`config.mk`:
```
export PLATFORM = asap7
export DESIGN_NAME = regfile_multiport
export DESIGN_NICKNAME = d
export VERILOG_FILES = /design/src/rtl/regfile_multiport.sv
export SDC_FILE = /design/constraint.sdc
export NUM_CORES = 2
export LEC_CHECK = 0
export ABC_AREA = 1
export BUFFER_PORTS_ARGS = -buffer_cell BUFx2_ASAP7_75t_R
export CORE_MARGIN = 1.2
export CORE_UTILIZATION = 60
export CORNER = TC
export CTS_BUF_LIST = BUFx2_ASAP7_75t_R
export DETAILED_ROUTE_END_ITERATION = 10
export PLACE_DENSITY = 0.79
export RECOVER_POWER = 25
export SYNTH_ARGS = -nofsm -noshare
export SYNTH_HDL_FRONTEND = slang
export SYNTH_SLANG_ARGS = --single-unit
```
`constraint.sdc`:
```
# times in ps, capacitances in fF
create_clock -name clock_i -period 440 [get_ports clock_i]
set_input_delay 88 -clock clock_i [delete_from_list [all_inputs] [get_ports clock_i]]
set_output_delay 88 -clock clock_i [all_outputs]
set_load 3 [all_outputs]
```
`src/rtl/regfile_multiport.sv`:
```
// Multiport register bank: N_RD registered read ports, one write port, one debug read port,
// a post-reset clear sequence and a ready flag. Optional macro REGFILE_BYPASS_EN selects write-first reads.
module regfile_multiport #(
  parameter int unsigned NB_REG     = 5,
  parameter int unsigned NB_DATA    = 32,
  parameter int unsigned N_REGISTER = 32,
  parameter int unsigned N_RD       = 2
) (
  input  logic                      clock_i,
  input  logic                      reset_i,
  input  logic                      wr_en_i,
  input  logic [NB_REG-1:0]         wr_addr_i,
  input  logic [NB_DATA-1:0]        wr_data_i,
  input  logic [N_RD*NB_REG-1:0]    rd_addr_i,
  output logic [N_RD*NB_DATA-1:0]   rd_data_o,
  input  logic [NB_REG-1:0]         dbg_addr_i,
  output logic [NB_DATA-1:0]        dbg_data_o,
  output logic                      ready_o,
  output logic                      wr_drop_o
);

  localparam int unsigned LAST_IDX = N_REGISTER - 1;

  typedef enum logic {
    ST_CLEAR = 1'b0,
    ST_READY = 1'b1
  } state_t;

  state_t                    r_state;
  state_t                    w_next_state;
  logic [NB_REG-1:0]         r_clr_idx;
  logic [NB_REG-1:0]         w_next_clr_idx;
  logic                      w_clr_last;
  logic                      w_wr_accept;
  logic [NB_DATA-1:0]        r_regs [N_REGISTER];
  logic [N_RD*NB_DATA-1:0]   r_rd_data;
  logic [N_RD*NB_DATA-1:0]   w_rd_next;
  logic [NB_DATA-1:0]        r_dbg_data;
  logic [NB_DATA-1:0]        w_dbg_next;
  logic                      r_ready;
  logic                      r_wr_drop;

  // Address maps to an implemented, non-zero register
  function automatic logic f_addr_ok(input logic [NB_REG-1:0] a);
    return (a != '0) && (32'(a) < N_REGISTER);
  endfunction

  // Clear sequencer next-state
  always_comb begin
    w_next_state   = r_state;
    w_next_clr_idx = r_clr_idx;
    w_clr_last     = 1'b0;
    case (r_state)
      ST_CLEAR: begin
        w_clr_last     = (r_clr_idx == NB_REG'(LAST_IDX));
        w_next_clr_idx = w_clr_last ? '0 : r_clr_idx + NB_REG'(1);
        if (w_clr_last) begin
          w_next_state = ST_READY;
        end
      end
      ST_READY: begin
        w_next_state = ST_READY;
      end
      default: begin
        w_next_state = ST_CLEAR;
      end
    endcase
  end

  assign w_wr_accept = (r_state == ST_READY) && wr_en_i && f_addr_ok(wr_addr_i);

  // Read mux; everything reads zero until the clear sequence finishes
  always_comb begin
    logic [NB_REG-1:0] v_addr;
    w_rd_next  = '0;
    w_dbg_next = '0;
    v_addr     = '0;
    if (r_state == ST_READY) begin
      for (int unsigned k = 0; k < N_RD; k++) begin
        v_addr = rd_addr_i[k*NB_REG +: NB_REG];
        if (f_addr_ok(v_addr)) begin
          w_rd_next[k*NB_DATA +: NB_DATA] = r_regs[v_addr];
        end
`ifdef REGFILE_BYPASS_EN
        if (w_wr_accept && (v_addr == wr_addr_i)) begin
          w_rd_next[k*NB_DATA +: NB_DATA] = wr_data_i;
        end
`endif
      end
      if (f_addr_ok(dbg_addr_i)) begin
        w_dbg_next = r_regs[dbg_addr_i];
      end
    end
  end

  always_ff @(posedge clock_i) begin
    if (reset_i) begin
      r_state    <= ST_CLEAR;
      r_clr_idx  <= '0;
      r_rd_data  <= '0;
      r_dbg_data <= '0;
      r_ready    <= 1'b0;
      r_wr_drop  <= 1'b0;
    end else begin
      r_state    <= w_next_state;
      r_clr_idx  <= w_next_clr_idx;
      r_rd_data  <= w_rd_next;
      r_dbg_data <= w_dbg_next;
      r_ready    <= (w_next_state == ST_READY);
      r_wr_drop  <= (r_state == ST_CLEAR) && wr_en_i;
    end
  end

  // Storage array has no reset; the clear sequence zeroes it one entry per cycle
  always_ff @(posedge clock_i) begin
    if (!reset_i) begin
      if (r_state == ST_CLEAR) begin
        r_regs[r_clr_idx] <= '0;
      end else if (w_wr_accept) begin
        r_regs[wr_addr_i] <= wr_data_i;
      end
    end
  end

  assign rd_data_o  = r_rd_data;
  assign dbg_data_o = r_dbg_data;
  assign ready_o    = r_ready;
  assign wr_drop_o  = r_wr_drop;

endmodule

```
==> impl_metrics.sql <==
INSERT INTO impl_metrics (metric_group, metric, value, unit) VALUES
('timing', 'timing_max_transition_violations_final', '0', ''),
('pwr', 'post-layout-total-power', '0.00663', 'W'),
('global_routing', 'globalRouteOverflowTotal', '0', ''),
('floorplanning', 'fp.dieArea', '2440', 'µm²'),
('timing', 'clock_skew', '20.0', 'ps'),
('pwr', 'power_frac_comb', '24.0', '%'),
('worst_setup_path', 'cpPeakStageDelay', '74', 'ps'),
('synth', 'synth-compound-area-share', '35.2', '%'),
('final_layout', 'layout.core_utilization', '63.1', '%'),
('routing', 'vias', '110000', ''),
('run', 'drv.max_cap_violation_count', '0', ''),
('placement', 'placement.io_buffers', '152', ''),
('worst_setup_path', 'worst_path_dominant_cell_family', 'simple AND/OR/NAND/NOR gates', ''),
('worst_setup_path', 'crit_chain', 'NOR3x1, OAI21x1, BUFx6f, AOI21x1, NAND2x2, NOR2x2, BUFx24, NAND3x2, NAND2x1', ''),
('synth', 'avgSynthCellArea', '0.114', 'µm²'),
('timing', 'setup_total_negative_slack', '0', 'ps'),
('synth', 'synthesis.instances', '11600', ''),
('status', 'outcome', 'finished, final reports clean', ''),
('floorplanning', 'io-pin-count', '153', ''),
('timing', 'layout_worst_path_cycle_share', '98.8', '%'),
('pwr', 'seq_power_share', '46.6', '%'),
('floorplanning', 'placement_rows', '173', ''),
('synth', 'yosys.cell_types.count', '25', ''),
('timing', 'timing.hold.ws', '23.1', 'ps'),
('synth', 'largest_family_of_logic_cells_by_synthesized_area', 'compound AO/OA/AOI/OAI gates', ''),
('hold_path', 'hold_path_startpoint', 'wr_data_i[2]', ''),
('floorplanning', 'effective_utilization_at_floorplan', '60.4', '%'),
('final_layout', 'drive_above_1_share', '21.8', '%'),
('synth', 'post_synth_fa_ha_maj_area_fraction', '0', '%'),
('pwr', 'switching_share', '33.9', '%'),
('worst_setup_path', 'setup.worst_path.end_class', 'flip-flop', ''),
('final_layout', 'antenna_cells_inserted', '0', ''),
('floorplanning', 'core_area', '2190', 'µm²'),
('cts', 'cts_made_buffers', '204', ''),
('global_routing', 'grt_pass1_wl', '58900', 'µm'),
('worst_setup_path', 'critical_path_peak_fanout', '61', ''),
('cts', 'cts_max_level', '4', ''),
('pwr', 'internal_power', '0.00438', 'W'),
('cts', 'maximum_clock_path_buffer_count', '3', ''),
('pwr', 'power_density', '4790', 'nW/µm²'),
('pwr', 'netSwitchingPower', '0.00225', 'W'),
('hold_path', 'hold_end', 'r_regs[1][2]', ''),
('worst_setup_path', 'crit_buf_inv', '2', ''),
('routing', 'drt-vias-per-instance', '9.09', ''),
('timing', 'layout_setup_ws', '5.26', 'ps'),
('placement', 'detailedPlace.worstSlack', '-2.03', 'ps'),
('hold_path', 'worst_hold_path_cells', '6', ''),
('timing', 'tightest_slew', '315', 'ps'),
('worst_setup_path', 'path_class', 'flip-flop to flip-flop', ''),
('worst_setup_path', 'critPathSlowestCell', 'DFFHQNx2_ASAP7_75t_R', ''),
('cts', 'clkTransAtPathRegs', '27', 'ps'),
('synth', 'yosysSeqAreaShare', '24.8', '%'),
('cts', 'clk-insertion-delay-late', '175', 'ps'),
('pwr', 'pwr-share-clk', '29.3', '%'),
('floorplanning', 'die-width', '49.4', 'µm'),
('hold_path', 'min_path_type', 'input pin to flip-flop', ''),
('synth', 'post_syn_area', '1320', 'µm²'),
('worst_setup_path', 'critical_path.reg2reg.endpoint', 'r_regs[16][12]', ''),
('timing', 'timing.fmax', '2.30', 'GHz'),
('final_layout', 'area_growth', '4.39', '%'),
('worst_setup_path', 'critPathRequiredTime', '597', 'ps'),
('routing', 'detail-route-antenna-nets', '0', ''),
('routing', 'route.detailed.wl_per_inst', '3.40', 'µm'),
('worst_setup_path', 'critPathArrivalTime', '592', 'ps'),
('final_layout', 'layout.nets', '11600', ''),
('synth', 'synth-seq-cells', '1127', ''),
('global_routing', 'pin_count_of_the_biggest_net_entering_global_routing', '133', ''),
('routing', 'drc_violations_left', '0', ''),
('worst_setup_path', 'crit_path_start_kind', 'flip-flop', ''),
('pwr', 'peakVddDrop', '0.00203', 'V'),
('timing', 'finalHoldViolations', '0', '');
## layout make-up
class | count | area, µm²
repair buffers | 946 | 110
inverters | 1148 | 50.9
well taps | 433 | 12.6
multi-input cells | 8121 | 855
clock buffers | 296 | 21.6
flip-flops and latches | 1127 | 329
clock inverters | 63 | 3.89
fillers | 11000 | 809
## cell families after synthesis
| logic type | after synthesis |
|---|---|
| compound gates | 4569 |
| simple gates | 3552 |
| flops | 1127 |
| buf+inv | 2327 |
## layout by cell type (no fill, tap or decap), types with 2 or more instances in the layout
cell type / Yosys / layout
AO21x1_ASAP7_75t_R: 1764 / 1764
NAND2x1_ASAP7_75t_R: 1682 / 1682
OAI21x1_ASAP7_75t_R: 1480 / 1480
INVx1_ASAP7_75t_R: 1146 / 1134
DFFHQNx1_ASAP7_75t_R: 1127 / 1126
OA21x2_ASAP7_75t_R: 1090 / 1090
NAND3x1_ASAP7_75t_R: 1030 / 1017
BUFx2_ASAP7_75t_R: 880 / 545
NOR2x1_ASAP7_75t_R: 535 / 535
BUFx6f_ASAP7_75t_R: 9 / 345
BUFx3_ASAP7_75t_R: 228 / 289
AND3x1_ASAP7_75t_R: 203 / 203
AOI21x1_ASAP7_75t_R: 173 / 173
AND2x2_ASAP7_75t_R: 90 / 90
INVx2_ASAP7_75t_R: 1 / 55
BUFx10_ASAP7_75t_R: 0 / 34
OA211x2_ASAP7_75t_R: 31 / 31
OAI22x1_ASAP7_75t_R: 31 / 31
BUFx24_ASAP7_75t_R: 0 / 17
NAND3x2_ASAP7_75t_R: 0 / 13
INVx4_ASAP7_75t_R: 0 / 11
INVx3_ASAP7_75t_R: 1 / 7
BUFx8_ASAP7_75t_R: 0 / 6
NAND2x2_ASAP7_75t_R: 5 / 5
NOR2x2_ASAP7_75t_R: 4 / 4
BUFx4_ASAP7_75t_R: 10 / 3
NOR3x1_ASAP7_75t_R: 2 / 2
INVx5_ASAP7_75t_R: 0 / 2
BUFx12f_ASAP7_75t_R: 0 / 2
## sequential cells by signal, summed over array words and instances, names as in the netlist
name / count
dbg_data_o: 32
r_clr_idx: 5
r_regs: 1024
rd_data_o: 64
ready_o: 1
wr_drop_o: 1
## power by group through the flow
stage	clock network, W	registers (W)	logic (W)
3_5_place_dp	0	0.00322	0.00153
5_1_grt	0.00203	0.00309	0.00162
2_1_floorplan	0	0.00322	0.00125
3_3_place_gp	0	0.00322	0.00152
6_report	0.00194	0.00309	0.00159
4_1_cts	0.00191	0.00309	0.00154
## Yosys cell counts (all sizes together)
library cell | n | share of area, %
AO21 | 1764 | 12
NAND2 | 1687 | 11
OAI21 | 1480 | 13
BUF | 1179 | 7.0
INV | 1148 | 3.8
DFFHQN | 1127 | 25
OA21 | 1090 | 8.4
NAND3 | 1030 | 12
NOR2 | 539 | 3.6
AND3 | 203 | 1.3
AOI21 | 173 | 1.5
AND2 | 90 | 0.59
OA211 | 31 | 0.27
OAI22 | 31 | 0.34
NOR3 | 2 | 0.024
AND5 | 1 | 0.0088
## stage by stage
step                      instance area (µm²)  std cells
final                                    1380      12100
after global routing                     1380      12100
after CTS                                1380      12100
after detailed placement                 1350      11700
after global placement                   1350      11700
after floorplan                          1320      11600
## worst min-delay path, cell delays in order
cell	delay (ps)
BUFx2_ASAP7_75t_R	15
BUFx2_ASAP7_75t_R	17
BUFx2_ASAP7_75t_R	17
AND2x2_ASAP7_75t_R	38
NAND3x1_ASAP7_75t_R	25
NAND2x1_ASAP7_75t_R	9
## what timing repair did
item / CTS / global route
hold endpoints to repair: 437 / 112
resized for setup: 0 / 18
hold buffers: 72 / 23
setup buffers: 0 / 7
setup endpoints to repair: 0 / 78
## worst max path at each step
stage,from,to,slack [ps],cells after the start
floorplan,wr_addr_i[2],r_regs[5][10],62,11
global placement,wr_addr_i[2],r_regs[20][9],-6,11
detailed placement,wr_addr_i[2],r_regs[20][9],-2,11
CTS,ready_o,ready_o,13,2
global route,ready_o,r_regs[16][12],-2,9
finish,ready_o,r_regs[16][12],5,9
## per-layer routing
layer / up-vias / wire, µm / global-route usage [%]
M7: - / 12 / 0.0497
M6: 6 / 65 / 0.0427
M4: 1549 / 8660 / 8.37
M1: 38400 / - / -
M2: 58200 / 10900 / 41.6
M5: 56 / 1610 / 4.61
M3: 12200 / 19900 / 40.7
Note: power is estimated with default switching activity, not from simulation.
